### config.mk
export PLATFORM = ihp-sg13g2
export DESIGN_NAME = rep_add_mult
export DESIGN_NICKNAME = d
export VERILOG_FILES = /design/src/rtl/rep_add_mult.sv
export SDC_FILE = /design/constraint.sdc
export NUM_CORES = 1
export LEC_CHECK = 0
export BUFFER_PORTS_ARGS = -buffer_cell sg13g2_buf_2
export CAP_MARGIN = 0
export CORE_UTILIZATION = 62
export DETAILED_ROUTE_END_ITERATION = 16
export PLACE_DENSITY = 0.87
export SYNTH_ARGS = -nofsm -noshare
export SYNTH_HDL_FRONTEND = slang
export SYNTH_SLANG_ARGS = --single-unit
### constraint.sdc
create_clock -name clk -period 5.1 [get_ports clk]
set_clock_uncertainty 0.1 [all_clocks]
set_input_delay 0.765 -clock clk [delete_from_list [all_inputs] [get_ports clk]]
set_output_delay 0.765 -clock clk [all_outputs]
set_load 0.1 [all_outputs]
### src/rtl/rep_add_mult.sv
// rep_add_mult: repeated-addition multiplier.
// Computes product = a * b (modulo 2^PW) by adding the captured multiplicand
// to an accumulator once per cycle while a down-counter loaded with b is
// non-zero. Start/busy/done handshake toward the surrounding control logic.
//
// Handshake: start is sampled only in IDLE; the accepting edge captures a and
// b. busy is high from the cycle after that edge through the DONE cycle, and
// done pulses for exactly one cycle with product final. start while busy is
// ignored (no queuing).
//
// Optional feature (macro MULT_OVF_EN): adds the sticky ovf output, set when
// any accumulation step carries out of PW bits and cleared on the next
// accepted start. Without the macro the product silently wraps.
module rep_add_mult #(
   parameter int WIDTH = 16,
   parameter int PW    = 16
) (
   input  logic             clk,
   input  logic             rst_n,
   input  logic             start,
   input  logic [WIDTH-1:0] a,
   input  logic [WIDTH-1:0] b,
   output logic [PW-1:0]    product,
   output logic             busy,
`ifdef MULT_OVF_EN
   output logic             done,
   output logic             ovf
`else
   output logic             done
`endif
);

   typedef enum logic [1:0] {
      S_IDLE = 2'd0,
      S_ADD  = 2'd1,
      S_DONE = 2'd2
   } state_e;

   state_e           state_q, state_d;
   logic [WIDTH-1:0] a_reg_q, a_reg_d;
   logic [WIDTH-1:0] cnt_q,   cnt_d;
   logic [PW-1:0]    product_q, product_d;
   logic             busy_q,  busy_d;
   logic             done_q,  done_d;
   logic             cnt_zero;

`ifdef MULT_OVF_EN
   logic             ovf_q, ovf_d;
   // One extra bit holds the carry out of the accumulator.
   logic [PW:0]      sum;
`else
   logic [PW-1:0]    sum;
`endif

   // Zero detect on the internal counter only; decides ADD vs. DONE.
   assign cnt_zero = (cnt_q == '0);

   // Next-state, datapath and registered-output computation.
   always_comb begin
      state_d   = state_q;
      a_reg_d   = a_reg_q;
      cnt_d     = cnt_q;
      product_d = product_q;
`ifdef MULT_OVF_EN
      ovf_d     = ovf_q;
      sum       = {1'b0, product_q} + (PW+1)'(a_reg_q);
`else
      sum       = product_q + PW'(a_reg_q);
`endif
      case (state_q)
         S_IDLE: begin
            if (start) begin
               a_reg_d   = a;
               cnt_d     = b;
               product_d = '0;
`ifdef MULT_OVF_EN
               ovf_d     = 1'b0;
`endif
               state_d   = S_ADD;
            end
         end
         S_ADD: begin
            if (cnt_zero) begin
               state_d = S_DONE;
            end else begin
               product_d = sum[PW-1:0];
               cnt_d     = cnt_q - WIDTH'(1);
`ifdef MULT_OVF_EN
               if (sum[PW]) ovf_d = 1'b1;
`endif
            end
         end
         S_DONE: begin
            state_d = S_IDLE;
         end
         default: begin
            state_d = S_IDLE;
         end
      endcase
      // Outputs are registered from the next state so they line up with it.
      busy_d = (state_d != S_IDLE);
      done_d = (state_d == S_DONE);
   end

   // Single state/datapath register bank; reset aborts any operation.
   always_ff @(posedge clk or negedge rst_n) begin
      if (!rst_n) begin
         state_q   <= S_IDLE;
         a_reg_q   <= '0;
         cnt_q     <= '0;
         product_q <= '0;
         busy_q    <= 1'b0;
         done_q    <= 1'b0;
`ifdef MULT_OVF_EN
         ovf_q     <= 1'b0;
`endif
      end else begin
         state_q   <= state_d;
         a_reg_q   <= a_reg_d;
         cnt_q     <= cnt_d;
         product_q <= product_d;
         busy_q    <= busy_d;
         done_q    <= done_d;
`ifdef MULT_OVF_EN
         ovf_q     <= ovf_d;
`endif
      end
   end

   assign product = product_q;
   assign busy    = busy_q;
   assign done    = done_q;
`ifdef MULT_OVF_EN
   assign ovf     = ovf_q;
`endif

endmodule

## Word-level counts from Yosys, hierarchy flattened

Cells that the tools add are included.

- Equal/unequal tests: 4
- $add $sub $neg: 2
- Reduce and logical (&&, ||, !) cells: 6
- Mux-type cells: 9

Operators by type and width:

| cell | number |
|---|---|
| two-way mux 16 bit | 4 |
| one-hot mux 16 bit (2 select lines) | 2 |
| adder 16 bit | 1 |
| zero test 16 bit | 1 |
| subtractor 16 x 1 -> 16 bit, second input constant | 1 |
| two-way mux 2 bit | 2 |
| inequality test 2 bit, second input constant | 2 |
| one-hot mux 2 bit (2 select lines) | 1 |
| nonzero test 2 bit | 2 |
| AND reduction 3 bit | 1 |
| equality test 2 x 1 -> 1 bit, second input constant | 1 |
| equality test 2 bit, second input constant | 1 |
| zero test 2 bit | 1 |
| AND reduction 2 bit | 1 |

- Flip-flop bits (word level): 52
- Output and inout port bits: 18
- Input bits: 35
- Word-level logic and storage cells: 27

## Longest topological paths before layout

Gate-level depths: netlist of the first run.

- Depth in word-level cells: 4
- Gate-level depth with buffers: 11
- Gate-level depth less buffers: 11

## Worst setup path after synthesis of the first run

Ideal clock, no wire load.

- Path kind: reg-to-reg
- From: reg product_q[0], in the netlist product[0]
- To: reg product_q[14], in the netlist product[14]
- Path buffers: 1
- Path slack: 2968 ps
- Stages on the path, launching flop included: 12
- Period minus slack after synthesis: 2132 ps
- Data required time: 4873 ps
- Data arrival time: 1905 ps
- Setup time: 127 ps
- Cell sequence: dfrbpq_1 -> a21o_1 -> a221oi_1 -> o21ai_1 -> buf_1 -> a221oi_1 -> nor4_1 -> and4_1 -> nor4_1 -> or3_1 -> a21o_1 -> a22oi_1

- Longest elaborated chain between the ends: 3

Ends and longest elaborated chain:

| element | line | RTL |
|---|---|---|
| from (decl) | 42 | `logic [PW-1:0] product_q, product_d;` |
| from (signal assigned) | 121 | `product_q <= product_d;` |
| adder 16 bit | 68 | `sum = product_q + PW'(a_reg_q);` |
| two-way mux 16 bit | 83 | `if (cnt_zero) begin` |
| one-hot mux 16 bit (2 select lines) | 70 | `case (state_q)` |

Every way passes these cells. The select of a mux whose other input is x is not followed.
A chain may end at the register's enable or synchronous reset.

## Final worst setup path of the first run

- From: reg cnt_q[0]
- To: reg cnt_q[10]

- Longest elaborated chain between the ends: 3
- Elaborated cells on any way between the ends: 6
- Those cells by class: add/sub (1); eq/ne (1); mux (2); reduce/logical (2)

Ends and longest elaborated chain:

| element | line | RTL |
|---|---|---|
| from (decl) | 41 | `logic [WIDTH-1:0] cnt_q, cnt_d;` |
| from (signal assigned) | 120 | `cnt_q <= cnt_d;` |
| subtractor 16 x 1 -> 16 bit or zero test 16 bit (tied branches) | 87, 56 |  |
| two-way mux 16 bit or inequality test 2 bit (tied branches) | n/a |  |
| one-hot mux 16 bit (2 select lines) or AND reduction 3 bit (tied branches) | n/a |  |

Several ways; a longest one is shown, not always the timed one. The select of a mux whose other input is x is not followed.

==> impl_metrics.py, run 1 <==
metrics = {
    "grt": {
        "grt_max_degree": 9,
        "grt_use_total_pct": 8.82,
        "grt_pass1_vias": 2761,
        "gr-total-overflow": 0,
        "antenna_found_initial": 0,
        "grt_pass1_wl_um": 16600,
    },
    "final_layout": {
        "drive_above_1_share_pct": 15.9,
        "final_nets": 461,
        "multi_input_area_um2": 2800,
        "final_util_pct": 72.9,
        "fillers": 408,
        "seq_area_um2": 2500,
        "layoutNonFillerInstCount": 429,
        "num_antenna_cells": 0,
        "area_growth_syn_to_layout_pct": 12.5,
        "postLayoutCellArea_um2": 6190,
    },
    "logic_synthesis": {
        "synth_seq_area_share_pct": 45.4,
        "synth_warnings": 1,
        "muxShareOfSynthArea_pct": 5.27,
        "synth.distinct_cells": 32,
        "ys_ff_latch": 51,
        "syn_area_per_cell_um2": 15.6,
        "synth_comb_area_leader": "simple AND/OR/NAND/NOR gates",
        "synth-xor-area-share_pct": 3.69,
        "synth_top_area_share_pct": 45.4,
        "mappedNetlistNets": 387,
        "syn_inst": 352,
        "netlist_area_um2": 5510,
        "yosysTopAreaCell": "dfrbpq_1",
        "synth.most_common_cell": "dfrbpq_1",
        "netlist_top_cells_area": "dfrbpq_1, o21ai_1, mux2_1",
        "synth_top_cells_by_count": "dfrbpq_1, o21ai_1, a21oi_1",
        "synth_compound_area_share_pct": 19.7,
        "ys.flop_type": "dfrbpq_1",
        "yosys.area_share.simple_pct": 22.2,
    },
    "critical_path": {
        "critPathMaxFanout": 8,
        "r2r_slack_ps": 2800,
        "startpoint": "cnt_q[0]$_DFFE_PN0P_",
        "worstSetupPathType": "reg -> reg",
        "r2r-end": "cnt_q[10]$_DFFE_PN0P_",
        "reg2reg_depth": 12,
        "regToRegStartpoint": "cnt_q[0]$_DFFE_PN0P_",
        "start_kind": "register",
        "cp_cell_sequence": "nor3_2 > nand3b_1 > or3_1 > nor4_2 > nor2b_2 > nor2_2 > nor2_2 > buf_1 > inv_2 > buf_1 > o21ai_1 > a22oi_1",
        "endpoint_kind": "register",
        "cpPeakStageDelay_ps": 260,
        "worstPathRequired_ps": 5110,
        "cp.arrival_ps": 2310,
        "slowest_stage": "nand3b_1",
    },
    "clocking": {
        "h-tree-depth": 3,
        "cts_tree": "built",
        "root_buffer": "buf_4",
        "clock_path_buffers": 2,
        "cts_setup_buffers": 0,
        "path_clk_slew_ps": 50,
        "cts.repair.resized": 0,
        "hold_buffers": 0,
        "clock_sinks": 51,
        "clkLatencyLatePin_ps": 230,
        "cts-buffers-inserted": 9,
    },
    "worst_hold_path": {
        "hold_end": "cnt_q[6]$_DFFE_PN0P_",
        "worstHoldPathCells": 2,
        "hp-class": "reg -> reg",
        "min_from": "cnt_q[6]$_DFFE_PN0P_",
    },
    "timing": {
        "slew_headroom_pct": 82.1,
        "drv_fanout": 0,
        "final.period_utilization_pct": 45.1,
        "setup-violations-final": 0,
        "hold_slack_ps": 201,
        "tns_ps": 0,
        "finalHoldViolations": 0,
        "fmax_mhz": 435,
        "fin_ws_ps": 2800,
        "fin_crit_ps": 2300,
        "rsz0062_at_grt": "no",
        "drv_slew": 0,
        "worst_slew_pin_slew_ps": 450,
    },
    "floorplanning": {
        "coreArea_um2": 8490,
        "start_util_pct": 64.9,
        "die_w_um": 129,
        "taps": 0,
        "rows": 24,
        "fp.dieH_um": 129,
        "die-area_um2": 16700,
        "io_pins": 53,
    },
    "placement": {
        "dp_hpwl_um": 7960,
        "numPortBuffers": 52,
        "placedCellCount": 415,
        "place.gp.congestion": 0.477,
        "preCtsSetupSlack_ps": 2840,
        "dpl_cell_area_um2": 6040,
    },
    "run_status": {
        "status": "finished clean",
    },
    "route": {
        "drc_errors": 0,
        "drtIter0Drc": 169,
        "vias_per_cell": 6.41,
        "first_pass_iters": 4,
        "num_vias": 2749,
        "drt-total-wl_um": 10100,
        "wl_per_cell_um": 23.6,
        "ant_nets": 0,
    },
    "power": {
        "power_density_nw_per_um2": 335,
        "total_power_mw": 2.07,
        "leakage_nw": 175,
        "irDropWorstVdd_mv": 2.22,
    },
    "job": {
        "maxCapViolCount": 0,
    },
}
cell families after synthesis:
family	after synthesis
and+or+nand+nor	135
AOI/OAI and AO/OA	107
DFF	51
buffers and inverters	29
muxes	16
xor gates and xnor gates	14
worst max-delay path: cells and delay by family, from the launching register on:
kind	cells	cell delay, ps
DFF	1	240
and+or+nand+nor	7	1220
AOI/OAI and AO/OA	2	140
buffers and inverters	3	470
registers in the layout, summed over array words and instances, names as in the netlist:
register  cells
product      16
cnt_q        16
a_reg_q      16
busy          1
done          1
state_q       1
worst max-delay path by stage:
stage                              end  slack [ps]
2_1_floorplan  product[14]$_DFFE_PN0P_        2970
3_3_place_gp      cnt_q[9]$_DFFE_PN0P_        2910
3_5_place_dp     cnt_q[10]$_DFFE_PN0P_        2840
4_1_cts          cnt_q[10]$_DFFE_PN0P_        2810
5_1_grt           cnt_q[9]$_DFFE_PN0P_        2580
6_report         cnt_q[10]$_DFFE_PN0P_        2800
power breakdown:
part	total, mW	internal, mW	switching (mW)
clock network	0.156	0.0681	0.0877
logic	0.957	0.370	0.587
registers	0.960	0.813	0.146
placed cells by master (no fill, tap or decap), drive strengths merged:
cell type | Yosys | final
a21o | 12 | 12
a21oi | 29 | 29
a221oi | 10 | 10
a22oi | 10 | 10
and2 | 16 | 16
and3 | 2 | 2
and4 | 2 | 2
buf | 14 | 86
dfrbpq | 51 | 51
inv | 15 | 20
mux2 | 16 | 16
nand2 | 27 | 27
nand2b | 8 | 8
nand3 | 7 | 7
nand3b | 2 | 2
nor2 | 30 | 30
nor2b | 4 | 4
nor3 | 19 | 19
nor4 | 6 | 6
o21ai | 46 | 46
or2 | 6 | 6
or3 | 5 | 5
or4 | 1 | 1
xnor2 | 9 | 9
xor2 | 5 | 5
final cells by class:
cell class	count	area share [%]
sequential	51	40.3
clock buffer	9	2.11
inverter	15	1.35
timing repair buffer	77	10.5
clock inverter	5	0.439
multi-input combinational	272	45.2
layer usage:
layer	wire, µm	track usage (%)
Metal5	0	0
Metal2	5570	24.0
Metal4	307	0
Metal3	4240	12.6
No activity file was read; power rests on OpenSTA's default activity.
==> inputs of run 2 (changes only) <==
CORE_UTILIZATION = 52   (was 62)
PLACE_DENSITY = 0.77   (was 0.87)
clock period = 2 ns   (was 5.1 ns; I/O delays follow)
==> impl_metrics.py, run 2 (synthesis results as in run 1) <==
metrics = {
    "run_status": {
        "status": "finished clean",
    },
    "timing": {
        "drv_fanout": 0,
        "slew_headroom_pct": 86.8,
        "fin_crit_ps": 1890,
        "finalHoldViolations": 0,
        "fmax_mhz": 529,
        "setup-violations-final": 0,
        "drv_slew": 0,
        "final.period_utilization_pct": 94.4,
        "worst_slew_pin_slew_ps": 330,
        "fin_ws_ps": 111,
        "rsz0062_at_grt": "yes",
    },
    "final_layout": {
        "layout_common_cells": "buf_2, o21ai_1, dfrbpq_1, buf_1",
        "layoutNonFillerInstCount": 446,
        "final_common_cell": "buf_2",
        "num_antenna_cells": 0,
        "final_util_pct": 63.5,
        "fillers": 532,
        "final_nets": 476,
        "drive_above_1_share_pct": 19.5,
        "area_growth_syn_to_layout_pct": 15.9,
        "postLayoutCellArea_um2": 6380,
    },
    "clocking": {
        "cts_tree": "built",
        "path_clk_slew_ps": 50,
        "clkLatencyLatePin_ps": 240,
        "clock_sinks": 51,
        "root_buffer": "buf_4",
        "clock_path_buffers": 2,
        "cts-buffers-inserted": 9,
        "h-tree-depth": 3,
        "hold_buffers": 0,
    },
    "route": {
        "wl_per_cell_um": 23.6,
        "drc_errors": 0,
        "first_pass_iters": 4,
        "num_vias": 2810,
        "ant_nets": 0,
        "vias_per_cell": 6.30,
        "drtIter0Drc": 189,
        "drt-total-wl_um": 10500,
    },
    "grt": {
        "antenna_found_initial": 0,
        "grt_util_metal2_pct": 21.1,
        "grt_use_metal4_pct": 0,
        "metal3_usage_pct": 11.4,
        "gr-total-overflow": 0,
        "grt_pass1_vias": 2869,
        "grt_use_total_pct": 7.83,
        "grt_pass1_wl_um": 17500,
        "top_usage_layer": "Metal2",
        "grt_max_degree": 9,
    },
    "worst_hold_path": {
        "hold_end": "a_reg_q[9]$_DFFE_PN0P_",
        "min_from": "a[9]",
        "worstHoldPathCells": 3,
        "hp-class": "in -> reg",
    },
    "floorplanning": {
        "coreArea_um2": 10000,
        "io_pins": 53,
        "die-area_um2": 19000,
        "taps": 0,
        "die_w_um": 138,
        "start_util_pct": 54.8,
        "rows": 26,
        "fp.dieH_um": 138,
    },
    "power": {
        "power.switching_mw": 2.11,
        "power_density_nw_per_um2": 846,
        "clkPwrFrac_pct": 7.7,
        "switching_share_pct": 39.1,
        "pwr-share-seq_pct": 45.8,
        "leakage_nw": 261,
        "power_frac_comb_pct": 46.5,
        "internal-power_mw": 3.29,
        "irDropWorstVdd_mv": 7.54,
    },
    "critical_path": {
        "cp.arrival_ps": 1900,
        "reg2reg_depth": 11,
        "cpPeakStageDelay_ps": 240,
        "start_kind": "register",
        "cp_cell_sequence": "or2_1 > a221oi_1 > nor4_2 > buf_2 > a21oi_1 > nor4_1 > and4_1 > nor4_1 > or3_1 > a21o_1 > a22oi_1",
        "worst_path_dominant_cell_family": "simple AND/OR/NAND/NOR gates",
        "slowest_stage": "dfrbpq_1",
        "endpoint_kind": "register",
        "r2r-end": "product[14]$_DFFE_PN0P_",
        "worstPathRequired_ps": 2010,
        "worstSetupPathType": "reg -> reg",
        "crit_path_frequent_cell": "nor4_1",
        "cp_num_buf_inv": 1,
        "regToRegStartpoint": "a_reg_q[3]$_DFFE_PN0P_",
        "r2r_slack_ps": 110,
        "critPathMaxFanout": 7,
    },
    "placement": {
        "preCtsSetupSlack_ps": 40.3,
        "place.gp.congestion": 0.479,
        "dpl_cell_area_um2": 6130,
        "numPortBuffers": 52,
        "placedCellCount": 423,
        "dp_hpwl_um": 8090,
    },
    "job": {
        "maxCapViolCount": 0,
    },
}
-- run 2: per-layer routing --
metal,part of all wire (%),routed length (µm),up-vias
Metal5,0,0,-
Metal1,-,-,1474
Metal4,2.6,269,0
Metal2,56,5900,1273
Metal3,41,4360,63
-- run 2: final cells by class --
type,count,area [µm²],area share [%]
Inverter,15,83.5,1.31
Clock inverter,5,27.2,0.426
Sequential cell,51,2510,39.4
Timing Repair Buffer,92,795,12.4
Clock buffer,11,145,2.27
Multi-Input combinational cell,272,2820,44.2
-- run 2: worst max-delay path by stage --
stage / to / start / cells after the start
4_1_cts: product[14]$_DFFE_PN0P_ / a_reg_q[0]$_DFFE_PN0P_ / 10
6_report: product[14]$_DFFE_PN0P_ / a_reg_q[3]$_DFFE_PN0P_ / 11
3_3_place_gp: product[14]$_DFFE_PN0P_ / a_reg_q[0]$_DFFE_PN0P_ / 10
3_5_place_dp: product[14]$_DFFE_PN0P_ / a_reg_q[0]$_DFFE_PN0P_ / 10
5_1_grt: product[10]$_DFFE_PN0P_ / a_reg_q[0]$_DFFE_PN0P_ / 12
2_1_floorplan: product[14]$_DFFE_PN0P_ / product[1]$_DFFE_PN0P_ / 10
-- run 2: per-stage QoR --
stage	power (mW)	setup TNS [ps]	hold slack (ps)
6_report	5.40	0	125
5_1_grt	5.78	-94.2	95.5
4_1_cts	5.32	0	115
3_5_place_dp	4.90	0	192
3_3_place_gp	4.80	0	180
2_1_floorplan	4.37	0	168
-- run 2: worst register-to-register path, stage delays in order, from the launching register on --
cell and delay (ps):
dfrbpq_1 240, or2_1 110, a221oi_1 60, nor4_2 160
buf_2 140, a21oi_1 100, nor4_1 240, and4_1 210
nor4_1 60, or3_1 160, a21o_1 120, a22oi_1 80
-- run 2: what timing repair did --
item | 4_1_cts | 5_1_grt
gates resized for setup | 0 | 6
endpoints found under the setup margin | 0 | 13
setup buffers | 0 | 7
-- run 2: power by group through the flow --
stage / Clock [mW] / Sequential, mW / Combinational, mW
2_1_floorplan: 0 / 2.92 / 1.45
3_3_place_gp: 0 / 2.46 / 2.34
3_5_place_dp: 0 / 2.48 / 2.42
4_1_cts: 0.427 / 2.46 / 2.43
5_1_grt: 0.471 / 2.54 / 2.77
6_report: 0.418 / 2.47 / 2.51
==> inputs of run 3 (changes only) <==
PLACE_DENSITY = 0.89   (was 0.77)
==> impl_metrics.py, run 3 (synthesis results as in run 1) <==
metrics = {
    "run_status": {
        "status": "finished clean",
    },
    "grt": {
        "grt_pass1_wl_um": 17200,
        "grt_max_degree": 9,
        "grt_use_total_pct": 7.60,
        "gr-total-overflow": 0,
        "antenna_found_initial": 0,
        "grt_pass1_vias": 2812,
    },
    "timing": {
        "fmax_mhz": 523,
        "fin_crit_ps": 1910,
        "slew_headroom_pct": 88.7,
        "rsz0062_at_grt": "yes",
        "drv_fanout": 0,
        "tns_ps": 0,
        "setup-violations-final": 0,
        "drv_slew": 0,
        "final.period_utilization_pct": 95.6,
        "finalHoldViolations": 0,
        "worst_slew_pin_slew_ps": 284,
    },
    "power": {
        "leakage_nw": 258,
        "clkPwrFrac_pct": 7.6,
        "total_power_mw": 5.50,
        "irDropWorstVdd_mv": 8.81,
        "power.switching_mw": 2.17,
        "power_frac_comb_pct": 47.7,
        "switching_share_pct": 39.5,
        "internal-power_mw": 3.32,
        "pwr-share-seq_pct": 44.7,
        "power_density_nw_per_um2": 853,
    },
    "floorplanning": {
        "die-area_um2": 19000,
        "taps": 0,
        "coreArea_um2": 10000,
        "start_util_pct": 54.8,
        "io_pins": 53,
        "rows": 26,
        "die_w_um": 138,
        "fp.dieH_um": 138,
    },
    "critical_path": {
        "start_kind": "register",
        "cp_cell_sequence": "nor2_1 > or2_1 > nor4_2 > buf_2 > a221oi_1 > nor4_2 > and4_1 > nor4_2 > or3_1 > a21o_1 > a22oi_1",
        "worstSetupPathType": "reg -> reg",
        "crit_path_frequent_cell": "nor4_2",
        "endpoint_kind": "register",
        "slowest_stage": "dfrbpq_2",
        "cp.arrival_ps": 1930,
        "worstPathRequired_ps": 2010,
        "cpPeakStageDelay_ps": 230,
        "critPathMaxFanout": 8,
        "r2r_slack_ps": 90,
    },
    "clocking": {
        "cts_tree": "built",
        "cts-buffers-inserted": 9,
        "clkLatencyLatePin_ps": 240,
        "clock_path_buffers": 2,
        "hold_buffers": 0,
        "h-tree-depth": 3,
        "clock_sinks": 51,
        "root_buffer": "buf_4",
        "path_clk_slew_ps": 50,
    },
    "route": {
        "num_vias": 2871,
        "wl_per_cell_um": 23.9,
        "drc_errors": 0,
        "drtIter0Drc": 273,
        "first_pass_iters": 4,
        "drt-total-wl_um": 10800,
        "ant_nets": 0,
        "vias_per_cell": 6.32,
    },
    "job": {
        "maxCapViolCount": 0,
    },
    "placement": {
        "dp_hpwl_um": 8270,
        "place.gp.congestion": 0.491,
        "numPortBuffers": 52,
    },
    "final_layout": {
        "layout_common_cells": "buf_2, o21ai_1, buf_1, dfrbpq_1, a21oi_1",
        "drive_above_1_share_pct": 19.4,
        "num_antenna_cells": 0,
        "final_common_cell": "buf_2",
        "final_nets": 484,
        "fillers": 536,
        "area_growth_syn_to_layout_pct": 17.0,
    },
    "worst_hold_path": {
        "hp-class": "in -> reg",
    },
}
run 3: cell types whose count changed in the layout (fill, tap and decap cells not counted), sizes merged:
cell / change
buf: +8
run 3: timing repair:
action | in CTS | in global routing
endpoints found under the hold margin | 0 | 0
setup endpoints to repair | 0 | 12
setup buffers | 0 | 16
resized for setup | 0 | 8
run 3: power by group through the flow:
stage	sequential, mW	clock [mW]	combinational (mW)
2_1_floorplan	2.92	0	1.45
3_3_place_gp	2.45	0	2.35
3_5_place_dp	2.47	0	2.45
4_1_cts	2.45	0.427	2.46
5_1_grt	2.51	0.466	2.87
6_report	2.46	0.418	2.62
run 3: stage by stage:
step	instances	util, %	hold WS (ps)	instance area, µm²	worst slack, ps
2_1_floorplan	352	-	168	5520	0.694
3_3_place_gp	423	60.8	181	6110	139
3_5_place_dp	423	60.8	183	6110	34.5
4_1_cts	439	62.5	111	6280	16.6
5_1_grt	454	64.1	110	6440	-68.0
6_report	454	64.1	124	6440	88.7
run 3: area by class of cell:
| cell class | count | area, µm² | share of cell area, % |
|---|---|---|---|
| clock buffers | 11 | 145 | 2.25 |
| flip-flops and latches | 51 | 2510 | 39.0 |
| inverters | 15 | 83.5 | 1.30 |
| repair buffers | 100 | 833 | 12.9 |
| clock inverters | 5 | 27.2 | 0.423 |
| multi-input cells | 272 | 2840 | 44.1 |
run 3: path summary, 6_finish.rpt:
kind / start / endpoint / cells after the start
worst max-delay path: product[6]$_DFFE_PN0P_ / product[14]$_DFFE_PN0P_ / 11
worst min register to register: done$_DFF_PN0_ / busy$_DFF_PN0_ / 1
worst max register to register: product[6]$_DFFE_PN0P_ / product[14]$_DFFE_PN0P_ / 11
worst min-delay path: a[9] / a_reg_q[9]$_DFFE_PN0P_ / 3
max in group asynchronous: rst_n / a_reg_q[4]$_DFFE_PN0P_ / 3
min in group asynchronous: rst_n / cnt_q[6]$_DFFE_PN0P_ / 1
run 3: metal layers:
metal,vias to the layer above,track usage (%),wire (µm)
Metal5,-,0,0
Metal4,0,0.0485,699
Metal3,102,11.4,4550
Metal2,1279,20.1,5580
Metal1,1490,-,-
run 3: worst max-delay path: cells and delay by family (launching register included):
| kind | cells | cell delay (ps) |
|---|---|---|
| flip-flops | 1 | 230 |
| AO/OA/AOI/OAI | 3 | 290 |
| buffers and inverters | 1 | 140 |
| AND/OR/NAND/NOR | 7 | 1020 |
